`src/rtl/instruction_decode.sv`:
```
// rtl/instruction_decode.sv - MIPS decode stage with registered output and one-entry skid buffer
// Optional feature macro: DECODE_ILLEGAL_TRAP_EN (flag unrecognised encodings as illegal)
module instruction_decode #(
  parameter int PC_W = 32
) (
  input  logic            clk,
  input  logic            rst,
  input  logic            in_valid,
  output logic            in_ready,
  input  logic [31:0]     in_instr,
  input  logic [PC_W-1:0] in_pc,
  input  logic            flush,
  output logic            out_valid,
  input  logic            out_ready,
  output logic [PC_W-1:0] out_pc,
  output logic [4:0]      rs,
  output logic [4:0]      rt,
  output logic [4:0]      rd,
  output logic [4:0]      shamt,
  output logic [31:0]     imm_ext,
  output logic [31:0]     jump_target,
  output logic            reg_write,
  output logic            mem_read,
  output logic            mem_write,
  output logic            branch_eq,
  output logic            branch_ne,
  output logic            jump,
  output logic            jump_reg,
  output logic            link,
  output logic            alu_src,
  output logic            mem_to_reg,
  output logic            reg_dst,
  output logic [2:0]      alu_op,
  output logic            illegal
);

  localparam logic [2:0] ALU_ADD = 3'd0;
  localparam logic [2:0] ALU_SUB = 3'd1;
  localparam logic [2:0] ALU_AND = 3'd2;
  localparam logic [2:0] ALU_OR  = 3'd3;
  localparam logic [2:0] ALU_SLT = 3'd4;
  localparam logic [2:0] ALU_SLL = 3'd5;
  localparam logic [2:0] ALU_SRL = 3'd6;
  localparam logic [2:0] ALU_LUI = 3'd7;

  // Output register (OR) and skid register (SR) state
  logic            r_or_valid;
  logic            r_sr_valid;
  logic [31:0]     r_sr_instr;
  logic [PC_W-1:0] r_sr_pc;
  logic [31:0]     r_instr;
  logic [PC_W-1:0] r_pc;
  logic [31:0]     r_imm_ext;
  logic [10:0]     r_ctrl;
  logic [2:0]      r_alu_op;
  logic            r_illegal;

  // Handshake and steering
  logic            w_accept;
  logic            w_or_free;
  logic            w_load_or;
  logic [31:0]     w_src_instr;
  logic [PC_W-1:0] w_src_pc;

  // Decoder results
  logic [5:0]  w_op;
  logic [5:0]  w_funct;
  logic        w_reg_write;
  logic        w_mem_read;
  logic        w_mem_write;
  logic        w_branch_eq;
  logic        w_branch_ne;
  logic        w_jump;
  logic        w_jump_reg;
  logic        w_link;
  logic        w_alu_src;
  logic        w_mem_to_reg;
  logic        w_reg_dst;
  logic [2:0]  w_alu_op;
  logic        w_zext;
  logic        w_trap;
  logic [31:0] w_imm_ext;
  logic [10:0] w_ctrl;

  assign in_ready  = !r_sr_valid;
  assign w_accept  = in_valid && !r_sr_valid;
  assign w_or_free = !r_or_valid || out_ready;
  // A held SR entry always has priority over the input: in_ready is low while SR is full.
  assign w_load_or = !flush && w_or_free && (r_sr_valid || w_accept);

  assign w_src_instr = r_sr_valid ? r_sr_instr : in_instr;
  assign w_src_pc    = r_sr_valid ? r_sr_pc    : in_pc;
  assign w_op        = w_src_instr[31:26];
  assign w_funct     = w_src_instr[5:0];

  // Decode the selected instruction into control signals; unlisted encodings stay all-zero/ADD
  always_comb begin
    w_reg_write  = 1'b0;
    w_mem_read   = 1'b0;
    w_mem_write  = 1'b0;
    w_branch_eq  = 1'b0;
    w_branch_ne  = 1'b0;
    w_jump       = 1'b0;
    w_jump_reg   = 1'b0;
    w_link       = 1'b0;
    w_alu_src    = 1'b0;
    w_mem_to_reg = 1'b0;
    w_reg_dst    = 1'b0;
    w_alu_op     = ALU_ADD;
    w_zext       = 1'b0;
    w_trap       = 1'b0;
    case (w_op)
      6'b000000: begin
        w_reg_dst   = 1'b1;
        w_reg_write = 1'b1;
        case (w_funct)
          6'b100000: w_alu_op = ALU_ADD;
          6'b100010: w_alu_op = ALU_SUB;
          6'b100100: w_alu_op = ALU_AND;
          6'b100101: w_alu_op = ALU_OR;
          6'b101010: w_alu_op = ALU_SLT;
          6'b000000: w_alu_op = ALU_SLL;
          6'b000010: w_alu_op = ALU_SRL;
          6'b001000: begin
            w_jump_reg  = 1'b1;
            w_reg_write = 1'b0;
          end
          default: begin
            w_reg_dst   = 1'b0;
            w_reg_write = 1'b0;
`ifdef DECODE_ILLEGAL_TRAP_EN
            w_trap      = 1'b1;
`endif
          end
        endcase
      end
      6'b100011: begin
        w_alu_src    = 1'b1;
        w_mem_read   = 1'b1;
        w_mem_to_reg = 1'b1;
        w_reg_write  = 1'b1;
      end
      6'b101011: begin
        w_alu_src   = 1'b1;
        w_mem_write = 1'b1;
      end
      6'b000100: begin
        w_branch_eq = 1'b1;
        w_alu_op    = ALU_SUB;
      end
      6'b000101: begin
        w_branch_ne = 1'b1;
        w_alu_op    = ALU_SUB;
      end
      6'b001000: begin
        w_alu_src   = 1'b1;
        w_reg_write = 1'b1;
      end
      6'b001100: begin
        w_alu_src   = 1'b1;
        w_reg_write = 1'b1;
        w_alu_op    = ALU_AND;
        w_zext      = 1'b1;
      end
      6'b001101: begin
        w_alu_src   = 1'b1;
        w_reg_write = 1'b1;
        w_alu_op    = ALU_OR;
        w_zext      = 1'b1;
      end
      6'b001010: begin
        w_alu_src   = 1'b1;
        w_reg_write = 1'b1;
        w_alu_op    = ALU_SLT;
      end
      6'b001111: begin
        w_alu_src   = 1'b1;
        w_reg_write = 1'b1;
        w_alu_op    = ALU_LUI;
      end
      6'b000010: w_jump = 1'b1;
      6'b000011: begin
        w_jump      = 1'b1;
        w_link      = 1'b1;
        w_reg_write = 1'b1;
      end
      default: begin
`ifdef DECODE_ILLEGAL_TRAP_EN
        w_trap = 1'b1;
`endif
      end
    endcase
  end

  assign w_imm_ext = w_zext ? {16'h0000, w_src_instr[15:0]}
                            : {{16{w_src_instr[15]}}, w_src_instr[15:0]};

  // A trapped instruction must never write state, whatever the table produced
  assign w_ctrl = {w_reg_write & ~w_trap, w_mem_read & ~w_trap, w_mem_write & ~w_trap,
                   w_branch_eq, w_branch_ne, w_jump, w_jump_reg, w_link,
                   w_alu_src, w_mem_to_reg & ~w_trap, w_reg_dst};

  // Valid bits and skid capture; flush wins over every capture and drain
  always_ff @(posedge clk or negedge rst) begin
    if (!rst) begin
      r_or_valid <= 1'b0;
      r_sr_valid <= 1'b0;
      r_sr_instr <= '0;
      r_sr_pc    <= '0;
    end else if (flush) begin
      r_or_valid <= 1'b0;
      r_sr_valid <= 1'b0;
    end else if (w_or_free) begin
      r_or_valid <= r_sr_valid || w_accept;
      r_sr_valid <= 1'b0;
    end else if (w_accept) begin
      r_sr_valid <= 1'b1;
      r_sr_instr <= in_instr;
      r_sr_pc    <= in_pc;
    end
  end

  // Decoded bundle register; holds while stalled
  always_ff @(posedge clk or negedge rst) begin
    if (!rst) begin
      r_instr   <= '0;
      r_pc      <= '0;
      r_imm_ext <= '0;
      r_ctrl    <= '0;
      r_alu_op  <= ALU_ADD;
      r_illegal <= 1'b0;
    end else if (w_load_or) begin
      r_instr   <= w_src_instr;
      r_pc      <= w_src_pc;
      r_imm_ext <= w_imm_ext;
      r_ctrl    <= w_ctrl;
      r_alu_op  <= w_alu_op;
      r_illegal <= w_trap;
    end
  end

  assign out_valid   = r_or_valid;
  assign out_pc      = r_pc;
  assign rs          = r_instr[25:21];
  assign rt          = r_instr[20:16];
  assign rd          = r_instr[15:11];
  assign shamt       = r_instr[10:6];
  assign imm_ext     = r_imm_ext;
  assign jump_target = {r_pc[31:28], r_instr[25:0], 2'b00};
  assign {reg_write, mem_read, mem_write, branch_eq, branch_ne, jump, jump_reg, link,
          alu_src, mem_to_reg, reg_dst} = r_ctrl;
  assign alu_op      = r_alu_op;
  assign illegal     = r_illegal;

endmodule
```
`config.mk`:
```
export PLATFORM = ihp-sg13g2
export DESIGN_NAME = instruction_decode
export DESIGN_NICKNAME = d
export VERILOG_FILES = /design/src/rtl/instruction_decode.sv
export SDC_FILE = /design/constraint.sdc
export NUM_CORES = 1
export LEC_CHECK = 0
export BUFFER_PORTS_ARGS = -buffer_cell sg13g2_buf_2
export CAP_MARGIN = 20
export CORE_UTILIZATION = 45
export DETAILED_ROUTE_END_ITERATION = 6
export PLACE_DENSITY = 0.7
export SYNTH_ARGS = -nofsm -noshare
export SYNTH_HDL_FRONTEND = slang
export SYNTH_SLANG_ARGS = --single-unit
```
`constraint.sdc`:
```
create_clock -name clk -period 3.2 [get_ports clk]
set_input_delay 0.16 -clock clk [delete_from_list [all_inputs] [get_ports clk]]
set_output_delay 0.16 -clock clk [all_outputs]
set_load 0.01 [all_outputs]
```
# Yosys cells after proc, flatten, opt, wreduce, memory -nomap -nowiden
# Cells that the tools add are included.
dict set report totals {
  wordCells 73
  in_bits 69
  output_inout_bits 133
  regBits 170
}
dict set report op_classes {
  n_reduce_logical 20
  bitwise_logic 2
  eq_ne 18
  mux 24
}
# operator n
set op_table {}
lappend op_table {{two-way mux 32 bit} 3}
lappend op_table {{equality test 6 bit (second input constant)} 7}
lappend op_table {{equality test 6 x 4 -> 1 bit (second input constant)} 6}
lappend op_table {{one-hot mux 3 bit (6 select lines)} 2}
lappend op_table {{OR reduction 7 bit} 3}
lappend op_table {{equality test 6 x 2 -> 1 bit (second input constant)} 3}
lappend op_table {{two-way mux 1 bit} 18}
lappend op_table {{equality test 6 x 3 -> 1 bit (second input constant)} 2}
lappend op_table {{zero test 6 bit} 2}
lappend op_table {{OR reduction 8 bit} 1}
lappend op_table {{OR reduction 2 bit} 3}
lappend op_table {{logical AND 1 bit} 3}
lappend op_table {{zero test 1 bit} 3}
lappend op_table {{AND reduction 3 bit} 1}
lappend op_table {{nonzero test 3 bit} 1}
lappend op_table {{logical OR 1 bit} 2}
lappend op_table {{NOT 1 bit} 2}
lappend op_table {{one-hot mux 1 bit (2 select lines)} 1}
lappend op_table {{nonzero test 2 bit} 1}

# Longest topological paths before layout
# Gate-level depths: netlist of the first run.
dict set report depth {
  depth_word 5
  depth_mapped 7
  depth_no_buf 5
}

# Worst setup path after synthesis of the first run
# OpenSTA, ideal clock, no wires.
dict set report synth_path {
  path_kind {register to register}
  start {register r_sr_valid}
  end {register r_sr_instr[4]}
  slack_ns 2.177
  path_stages_with_launch 7
  path_buffers 4
  synth_period_minus_slack_ns 1.023
  setup_ns 0.122
  required_time_ns 3.078
  arrival_time_ns 0.901
  path_cell_list {dfrbpq_1 -> buf_16 -> nor4_1 -> buf_2 -> buf_8 -> buf_8 -> mux2_1}
}
dict set report synth_between {
  elab_chain_len 3
}
# element line_no
set synth_rtl {}
lappend synth_rtl {{from (decl)} 48} ;# logic r_sr_valid;
lappend synth_rtl {{from (signal assigned)} 207} ;# r_sr_valid <= 1'b0;
lappend synth_rtl {{from (signal assigned)} 212} ;# r_sr_valid <= 1'b0;
lappend synth_rtl {{from (signal assigned)} 215} ;# r_sr_valid <= 1'b0;
lappend synth_rtl {{zero test 1 bit} 86} ;# assign w_accept = in_valid && !r_sr_valid;
lappend synth_rtl {{logical AND 1 bit} 86}
lappend synth_rtl {{AND reduction 3 bit (no line)} --}
lappend synth_rtl {{to (signal assigned)} 218} ;# r_sr_instr <= in_instr;
lappend synth_rtl {{to (decl)} 49} ;# logic [31:0] r_sr_instr;
# Every way passes these cells.
# A chain may end at the register's enable or synchronous reset.

# Worst setup path in the final report of the first run
dict set report layout_path {
  start {register r_sr_valid}
  end {register r_ctrl[0]}
}
dict set report layout_between {
  elab_chain_len 5
  word_cells_on_any_way 17
  cone_classes {eq/ne: 7; mux: 3; reduce/logical: 7}
}
# element line_no
set layout_rtl {}
lappend layout_rtl {{two-way mux 32 bit} 91} ;# assign w_src_instr = r_sr_valid ? r_sr_instr : in_instr;
lappend layout_rtl {{equality test 6 x 2 -> 1 bit, or another cell as far along} 116} ;# case (w_funct)
lappend layout_rtl {{OR reduction 8 bit (no line)} --}
lappend layout_rtl {{two-way mux 1 bit} 116}
lappend layout_rtl {{two-way mux 1 bit} 112} ;# case (w_op)
lappend layout_rtl {{to (signal assigned)} 236} ;# r_ctrl <= w_ctrl;
lappend layout_rtl {{to (decl)} 54} ;# logic [10:0] r_ctrl;
# Several ways; a longest one is shown, not always the timed one.

==> metrics.md, run 1 <==
| Metric | Value |
|---|---|
| Num CTS Buffers | 49 |
| Yosys reg bits | around 140 |
| Initial DRC Count | 167 |
| Ant. Diodes | 0 |
| Vias in the first global route | 5977 |
| Clock Skews | 0.007747 ns |
| Maximum fanout along the worst path | 8 |
| PD cells | 347.5 nW/um2 |
| Commonest cells in the netlist | dfrbpq_1, o21ai_1, buf_1 |
| Syn-to-layout area delta | 33.39% |
| Row cnt | 43 |
| Port buffer count | roughly 200 |
| CP endpoint kind | flop |
| RePlAce Congestion | around 0.53 |
| Critical path class | flop to flop |
| CP required | about 3.4 ns |
| Largest cells by area after synthesis | dfrbpq_1, mux2_1, o21ai_1 |
| Seq/Total Area, Yosys | a little under three fifths |
| CTS Sinks | 138 |
| Total chip power | around 5.6 mW |
| Worst Setup Slack, final | between 1.5 and 2 ns |
| Fin crit period | 1.681 ns |
| Die height | 199.4 um |
| Min-delay src | in_instr[27] |
| Core footprint | around 27000 um2 |
| Synth cell types | 35 |
| Peak VDD IR | 4.506 mV |
| Multi-input logic area | 4400 um2 |
| Clock slew at the register clock pins of the worst setup and hold paths | about 0.030 ns |
| Nets@finish | 1033 |
| Top cell type's share of synthesized area | 55.62% |
| CP most frequent cell | buf_1 |
| Status | complete, but fails checks |
| Global-route wire length before repair | 39490 um |
| DRC errors left | 0 |
| Most used standard cell by instance count after synthesis | dfrbpq_1 |
| Share of layout cells above drive strength 1 | 26.85% |
| Hold Vio Cnt, Final | 0 |
| Slew @ Worst Pin | 0.2483 ns |
| Initial core utilization | 45.69% |
| Failing checks | fanout limit |
| Unrepaired setup endpoints after global routing | no |
| Relative slew slack | 90.10% |
| Number of well taps | 0 |
| Worst-Skew Late Latency | 0.37 ns |
| Critical-path cell list | buf_1 > buf_1 > buf_1 > buf_1 > nor2_2 > a22oi_1 > nor2_1 > a221oi_1 > o21ai_1 |
| Syn avg cell area | 18.09 um2 |
| Area leader, netlist | dfrbpq_1 |
| Synth Warn # | 1 |
| Final Max Tran Viols | 0 |
| Main synth FF type | dfrbpq_1 |
| Die ar. | 39740 um2 |
| I/O pin cnt | 202 |
| Initial antenna violation count | 0 |
| DRT Pass-1 Iters | 6 |
| CP max stage cell | dfrbpq_1 |
| Via density | 5.586 |
| Crit path launch | r_sr_valid |
| Hold Crit Class | primary input to flop |
| Post-DP HPWL | 18980 um |
| CTS root buffer | buf_8 |
| Final setup fails | 0 |
| Crit share post-route | 52.52% |
| PostCTS Resize Cnt | 0 |
| Lkg Pwr | approximately 800 nW |
| Mapped Cells | 672 |
| Hold Slack | roughly 0.017 ns |
| # Max-Cap Violations | 0 |
| Pre-CTS WS | 1.549 ns |
| CTS tree | built |
| Total congestion overflow | 0 |
| Antenna viol nets, final | 0 |
| Vias | 5430 |
| Startpoint types | flop |
| Worst r2r src | r_sr_valid |
| Max-fanout violation count | 1 |
| Crit path largest cell delay | approximately 0.20 ns |
| Synthesized cell area | 12150 um2 |
| Crit path DAT | 1.92 ns |
| Routed len/inst | 26.17 um |
| # fillers | around 1300 |
| Max clock buf depth | 3 |
| Register area | 6760 um2 |
| Htree depth | 5 |
| Setup TNS Final | 0 ns |
| Final core occ | about 61% |
| Largest net degree at the start of global routing | 17 |
| Total track usage | 8.507% |
| DRT Wirelength | approximately 25000 um |
| Max Fclk | 595.0 MHz |
| Die X | 199.4 um |
-- logic make-up after synthesis --
| group | after synthesis | share of synthesized area (%) |
|---|---|---|
| xor gates and xnor gates | 4 | 0.4777 |
| buffers and inverters | 115 | 8.121 |
| AOI/OAI and AO/OA | 163 | 12.69 |
| and+or+nand+nor | 185 | 13.18 |
| other | 1 | 0.05971 |
| muxes | 66 | 9.852 |
| DFF | 138 | 55.62 |
-- repair_timing --
item,CTS,global route
hold endpoints to repair,77,1
hold buffers,61,1
setup buffers,0,0
-- routing by layer --
layer	track usage, %	vias up	wire, um	share of wire (%)
Metal5	0	-	0	0
Metal4	0	0	177	0.70
Metal3	15.10	50	12650	50
Metal2	19.27	2452	12620	50
Metal1	-	2928	-	-
-- cell type report --
| cell class | instances | share of cell area, % |
|---|---|---|
| inverters | 15 | 0.5148 |
| clock inverters | 10 | 0.3357 |
| repair buffers | 339 | 20.90 |
| clock buffers | 49 | 9.277 |
| multi-input cells | 418 | 27.14 |
| tie cells | 3 | 0.1343 |
| flip-flops and latches | 138 | 41.70 |
-- flip-flops by register name, summed over array words and instances, names as in the netlist --
name	flops
out_pc	32
r_sr_instr	32
r_sr_pc	32
r_instr	26
r_ctrl	10
alu_op	3
imm_ext	1
out_valid	1
r_sr_valid	1
-- critical path, delay by kind of cell, from the launching register on --
kind | cells | cell delay (ns)
buf+inv | 4 | 0.77
compound gates | 3 | 0.42
flops | 1 | 0.20
simple gates | 2 | 0.17
-- where the power goes --
group	switching [mW]	internal (mW)	total [mW]
combinational	0.292	0.344	0.636
clock	0.626	1.49	2.12
sequential	0.131	2.75	2.88
-- per-stage QoR --
| step | area (um2) | cells |
|---|---|---|
| floorplan | 12170 | 674 |
| global placement | 13640 | 851 |
| detailed placement | 13640 | 851 |
| CTS | 16200 | 971 |
| global route | 16210 | 972 |
| finish | 16210 | 972 |
-- cell usage in the layout (no fill, tap or decap), types with 4 or more instances in the layout --
master,n
dfrbpq_1,138
buf_8,33
o21ai_1,76
nor2_1,12
buf_1,78
xnor2_1,4
a21oi_1,67
nand2_1,69
dlygate4sd3_1,62
a22oi_1,9
and2_1,60
buf_16,16
a21o_1,7
nor2b_1,6
mux2_1,66
nor3_1,13
inv_1,24
buf_2,198
-- final timing paths --
kind                                   to  slack [ns]  depth (start not counted)
max                             r_ctrl[0]        1.52                          9
min                        r_sr_instr[27]        0.02                          2
max reg2reg                     r_ctrl[0]        1.52                          9
min reg2reg                     out_pc[7]        0.28                          2
max in group asynchronous      out_pc[27]        1.89                          6
min in group asynchronous      out_pc[12]        0.37                          2
(Power assumes the default switching activity.)
==> run 2: changes to the inputs <==
--- a/config.mk
+++ b/config.mk
@@ -9,7 +9,7 @@
 export CAP_MARGIN = 20
 export CORE_UTILIZATION = 45
 export DETAILED_ROUTE_END_ITERATION = 6
-export PLACE_DENSITY = 0.7
+export PLACE_DENSITY = 0.73
 export SYNTH_ARGS = -nofsm -noshare
 export SYNTH_HDL_FRONTEND = slang
 export SYNTH_SLANG_ARGS = --single-unit
==> constraint.sdc (replaced) <==
create_clock -name clk -period 1.45 [get_ports clk]
set_input_delay 0.0725 -clock clk [delete_from_list [all_inputs] [get_ports clk]]
set_output_delay 0.0725 -clock clk [all_outputs]
set_load 0.01 [all_outputs]
==> metrics.md, run 2 (same netlist as run 1, synthesis figures left out) <==
| Metric | Value |
|---|---|
| Clock Skews | 0.006707 ns (-0.001041 ns) |
| CTS root buffer | buf_8 |
| Htree depth | 5 (unchanged) |
| Worst-Skew Late Latency | 0.37 ns (about the same) |
| Share of layout cells above drive strength 1 | 28.46% (+1.6 points) |
| Unrepaired setup endpoints after global routing | no |
| Worst Setup Slack, final | 0.1527 ns (-1.367 ns) |
| Failing checks | fanout limit |
| Commonest non-fill, non-tap cell in the layout | buf_2 |
| Lkg Pwr | 780.0 nW (-1.6%) |
| Crit path DAT | 1.22 ns (-0.70 ns) |
| CTS Sinks | 138 (unchanged) |
| Total chip power | 12.51 mW (+120%) |
| Vias in the first global route | 6073 (+1.6%) |
| Largest net degree at the start of global routing | 17 (unchanged) |
| PD cells | 758.6 nW/um2 (+120%) |
| Max clock buf depth | 3 (unchanged) |
| Setup Buffers After CTS | 0 (unchanged) |
| Most frequent cells in the layout | buf_2, dfrbpq_1, o21ai_1, buf_1, nand2_1 |
| I/O pin cnt | 202 (unchanged) |
| Number of well taps | 0 (unchanged) |
| Dpl cell area | 13820 um2 (+1.3%) |
| CP required | 1.38 ns (-2.06 ns) |
| Vias | 5690 (+4.8%) |
| Die height | 199.4 um (unchanged) |
| Max-fanout violation count | 1 (unchanged) |
| DRC errors left | 0 (unchanged) |
| Crit share post-route | 89.47% |
| Routed Metal3 length | 12540 um (-0.81%) |
| Post-DP HPWL | 19480 um (+2.6%) |
| Final setup fails | 0 (unchanged) |
| Hold Crit Class | primary input to async pin |
| CP endpoint kind | primary output |
| Hold Vio Cnt, Final | 0 (unchanged) |
| Antenna viol nets, final | 0 (unchanged) |
| Fin crit period | 1.297 ns |
| Global-route wire length before repair | 41280 um (+4.5%) |
| Finished Cell Area | 16490 um2 (+1.7%) |
| Syn-to-layout area delta | 35.71% |
| DRT Wirelength | 26890 um (+5.7%) |
| Row cnt | 43 (unchanged) |
| RePlAce Congestion | 0.5324 (+0.32%) |
| Nets@finish | 1052 (+1.8%) |
| Peak VDD IR | 9.364 mV (+110%) |
| Port buffer count | 198 (unchanged) |
| Initial DRC Count | 197 (+18%) |
| Setup TNS Final | 0 ns (unchanged) |
| Initial core utilization | 45.69% (unchanged) |
| Total track usage | 8.960% (+0.45 points) |
| CTS tree | built |
| Die ar. | 39740 um2 (unchanged) |
| Metal4 WL post-DR | 384 um (+120%) |
| Ant. Diodes | 0 (unchanged) |
| Maximum fanout along the worst path | 8 (unchanged) |
| Relative slew slack | 87.16% (-2.9 points) |
| Slew @ Worst Pin | 0.3220 ns (+0.07377 ns) |
| Max Fclk | between 700 and 800 MHz |
| DRT Pass-1 Iters | 4 (-2) |
| Die X | 199.4 um (unchanged) |
| Total congestion overflow | 0 (unchanged) |
| Clock slew at the register clock pins of the worst setup and hold paths | 0.02 ns (about the same) |
| Final Max Tran Viols | 0 (unchanged) |
| Critical path class | flop to primary output |
| Status | complete, but fails checks |
| Routed len/inst | 27.13 um (+3.7%) |
| Initial antenna violation count | 0 (unchanged) |
| Pre-CTS WS | 0.1849 ns (-1.365 ns) |
| # Max-Cap Violations | 0 (unchanged) |
| Post-route Metal2 wirelength | 13960 um (+11%) |
| Core footprint | 26600 um2 (unchanged) |
| Startpoint types | flop |
| Via density | 5.742 (+2.8%) |
| Num CTS Buffers | 49 (unchanged) |
[run 2: changes by cell type in the layout (fill, tap and decap cells not counted), sizes merged]
cell / previous run / this run
buf: 326 / 339
dlygate4sd3: 62 / 68
[run 2: final timing paths]
check	slack, ns	start	cells after the start	endpoint
worst max-delay path	0.15	r_sr_valid	6	in_ready
worst min-delay path	0.08	rst	2	r_instr[14]
worst max register to register	0.16	r_sr_valid	7	r_ctrl[6]
worst min register to register	0.28	out_pc[12]	2	out_pc[12]
max in group asynchronous	0.90	rst	3	r_sr_instr[28]
min in group clk	0.11	in_valid	5	r_ctrl[9]
[run 2: area by class of cell]
| class | instances | area, um2 |
|---|---|---|
| tie | 3 | 21.77 |
| fill | 1296 | 10110 |
| clock buffer | 49 | 1504 |
| inverter | 15 | 83.46 |
| sequential | 138 | 6760 |
| timing repair buffer | 358 | 3671 |
| multi-input combinational | 418 | 4400 |
| clock inverter | 10 | 54.43 |
[run 2: metal layers]
metal | vias up | global-route usage (%) | part of all wire, %
Metal4 | 0 | 0 | 1.4
Metal1 | 2967 | - | -
Metal5 | - | 0 | 0
Metal3 | 62 | 14.74 | 47
Metal2 | 2661 | 21.78 | 52
[run 2: worst max-delay path, stage by stage (launching register included)]
cell	delay, ns
dfrbpq_1	0.23
buf_4	0.13
buf_1	0.08
inv_2	0.05
buf_2	0.14
buf_2	0.13
buf_2	0.09
[run 2: metrics by stage]
step           hold slack [ns]  util, %  cells
2_1_floorplan           0.1252        -    674
3_3_place_gp            0.2318    51.96    864
3_5_place_dp            0.2233    51.96    864
4_1_cts                0.08349    61.99    991
5_1_grt                0.09393    62.00    991
6_report               0.08393    62.00    991
[run 2: power by group]
part	internal, mW	total, mW	switching [mW]
registers	6.07	6.37	0.295
logic	0.783	1.46	0.676
clock network	3.29	4.69	1.40
total	10.1	12.5	2.37
[run 2: what timing repair did]
action,CTS,global route
resized for setup,0,1
hold buffers,68,0
setup endpoints to repair,0,1
hold endpoints to repair,123,0
==> run 3: changes to the inputs <==
--- a/config.mk
+++ b/config.mk
@@ -10,6 +10,7 @@
 export CORE_UTILIZATION = 45
 export DETAILED_ROUTE_END_ITERATION = 6
 export PLACE_DENSITY = 0.73
+export REMOVE_ABC_BUFFERS = 1
 export SYNTH_ARGS = -nofsm -noshare
 export SYNTH_HDL_FRONTEND = slang
 export SYNTH_SLANG_ARGS = --single-unit
==> metrics.md, run 3 (same netlist as run 1, synthesis figures left out) <==
| Metric | Value |
|---|---|
| RePlAce Congestion | 0.5353 (+0.54%) |
| Unrepaired setup endpoints after global routing | no |
| Total chip power | 12.47 mW (-0.34%) |
| Maximum fanout along the worst path | 8 (unchanged) |
| PostCTS Resize Cnt | 0 (unchanged) |
| Clock slew at the register clock pins of the worst setup and hold paths | 0.02 ns (about the same) |
| Dpl cell area | 13850 um2 (+0.20%) |
| Hold Slack | 0.01433 ns (-0.06960 ns) |
| Setup Buffers After CTS | 0 (unchanged) |
| CTS root buffer | buf_8 |
| Ant. Diodes | 0 (unchanged) |
| Initial antenna violation count | 0 (unchanged) |
| Global-route wire length before repair | 40260 um (-2.5%) |
| CTS tree | built |
| Critical path class | flop to primary output |
| Clock Skews | 0.004652 ns (-0.002054 ns) |
| Max-fanout violation count | 1 (unchanged) |
| CTS Sinks | 138 (unchanged) |
| DRT Wirelength | 25940 um (-3.5%) |
| R2R setup slack | 0.16 ns (about the same) |
| Max clock buf depth | 3 (unchanged) |
| DRC errors left | 0 (unchanged) |
| Pre-CTS WS | 0.1872 ns (+0.002341 ns) |
| Finished Cell Area | 16520 um2 (+0.15%) |
| Final Max Tran Viols | 0 (unchanged) |
| Fin crit period | 1.302 ns (+0.004987 ns) |
| Hold Crit Class | primary input to async pin |
| Commonest non-fill, non-tap cell in the layout | buf_2 |
| Via density | 5.624 (-2.1%) |
| Setup TNS Final | 0 ns (unchanged) |
| Vias | 5562 (-2.2%) |
| Relative slew slack | 90.08% (+2.9 points) |
| Row cnt | 43 (unchanged) |
| Number of well taps | 0 (unchanged) |
| Antenna viol nets, final | 0 (unchanged) |
| Final core occ | 62.10% (+0.096 points) |
| Initial core utilization | 45.69% (unchanged) |
| CP required | 1.38 ns (about the same) |
| Core footprint | 26600 um2 (unchanged) |
| Routed len/inst | 26.23 um (-3.3%) |
| Reg2Reg Depth | 7 (unchanged) |
| Post-Layout Cell Count | 989 (-0.20%) |
| Worst Setup Slack, final | 0.1477 ns (-0.004987 ns) |
| Dpl cells | 862 (-0.23%) |
| Syn-to-layout area delta | 35.92% |
| PD cells | 754.9 nW/um2 (-0.50%) |
| Die ar. | 39740 um2 (unchanged) |
| Nets@finish | 1050 (-0.19%) |
| Vias in the first global route | 5945 (-2.1%) |
| CP endpoint kind | primary output |
| DRT Pass-1 Iters | 4 (unchanged) |
| Slew @ Worst Pin | 0.2488 ns (-0.07319 ns) |
| I/O pin cnt | 202 (unchanged) |
| Failing checks | fanout limit |
| Share of layout cells above drive strength 1 | 28.72% (+0.26 points) |
| Worst reg2reg endpoint | r_ctrl[2] |
| Post-DP HPWL | 19050 um (-2.2%) |
| Lkg Pwr | 776.5 nW (-0.45%) |
| # Max-Cap Violations | 0 (unchanged) |
| Startpoint types | flop |
| Final setup fails | 0 (unchanged) |
| Worst r2r src | r_sr_valid |
| Total congestion overflow | 0 (unchanged) |
| Hold Vio Cnt, Final | 0 (unchanged) |
| Die height | 199.4 um (unchanged) |
| Port buffer count | 198 (unchanged) |
| Htree depth | 5 (unchanged) |
| Largest net degree at the start of global routing | 17 (unchanged) |
| Worst-Skew Late Latency | 0.37 ns (about the same) |
| Max Fclk | 767.9 MHz (-0.38%) |
| Initial DRC Count | 246 (+25%) |
| Die X | 199.4 um (unchanged) |
| Total track usage | 8.696% (-0.26 points) |
| Num CTS Buffers | 49 (unchanged) |
| Crit share post-route | 89.81% (+0.34 points) |
| Crit path DAT | 1.23 ns (about the same) |
| Peak VDD IR | 5.149 mV (-45%) |
| Status | complete, but fails checks |
| Most frequent cells in the layout | buf_2, dfrbpq_1, o21ai_1, nand2_1, dlygate4sd3_1 |
[run 3: cell types whose count changed in the layout (fill, tap and decap cells not counted)]
cell / before / now
buf_1: 70 / 66
buf_8: 35 / 39
buf_2: 213 / 215
buf_4: 5 / 1
[run 3: timing repair]
item	in CTS	in global routing
hold buffers	68	0
hold endpoints to repair	121	0
setup endpoints to repair	0	0
[run 3: final cells by class]
cell class / instances / area [um2]
Clock buffer: 49 / 1504
Multi-Input combinational cell: 418 / 4400
Sequential cell: 138 / 6760
Timing Repair Buffer: 356 / 3696
Fill cell: 1309 / 10080
Clock inverter: 10 / 54.43
Inverter: 15 / 83.46
Tie cell: 3 / 21.77
[run 3: how the worst max path moves through the flow]
stage / startpoint / end / slack [ns] / cells after the start
after floorplan: r_sr_valid / r_sr_instr[0] / -4.16 / 2
after CTS: r_sr_valid / in_ready / 0.13 / 5
after global routing: r_sr_valid / in_ready / 0.04 / 5
after global placement: r_sr_valid / r_ctrl[10] / 0.20 / 7
final: r_sr_valid / in_ready / 0.15 / 5
after detailed placement: r_sr_valid / r_ctrl[10] / 0.19 / 7
[run 3: worst max-delay path: stages (launching register included)]
cell and delay, ns:
dfrbpq_1 0.21, buf_8 0.10, inv_2 0.09, buf_4 0.16
buf_1 0.18, buf_2 0.13
[run 3: report_power, final]
part           switching, mW  total (mW)  internal (mW)
clock network           1.37        4.66           3.29
logic                  0.654        1.44          0.786
registers              0.297        6.37           6.07
total                   2.32        12.5           10.1
[run 3: layer usage]
layer	GRT usage (%)	vias up	wire length, um
Metal3	14.21	60	11670
Metal4	0.06695	0	258
Metal5	0	-	0
Metal2	21.20	2535	14020
Metal1	-	2967	-
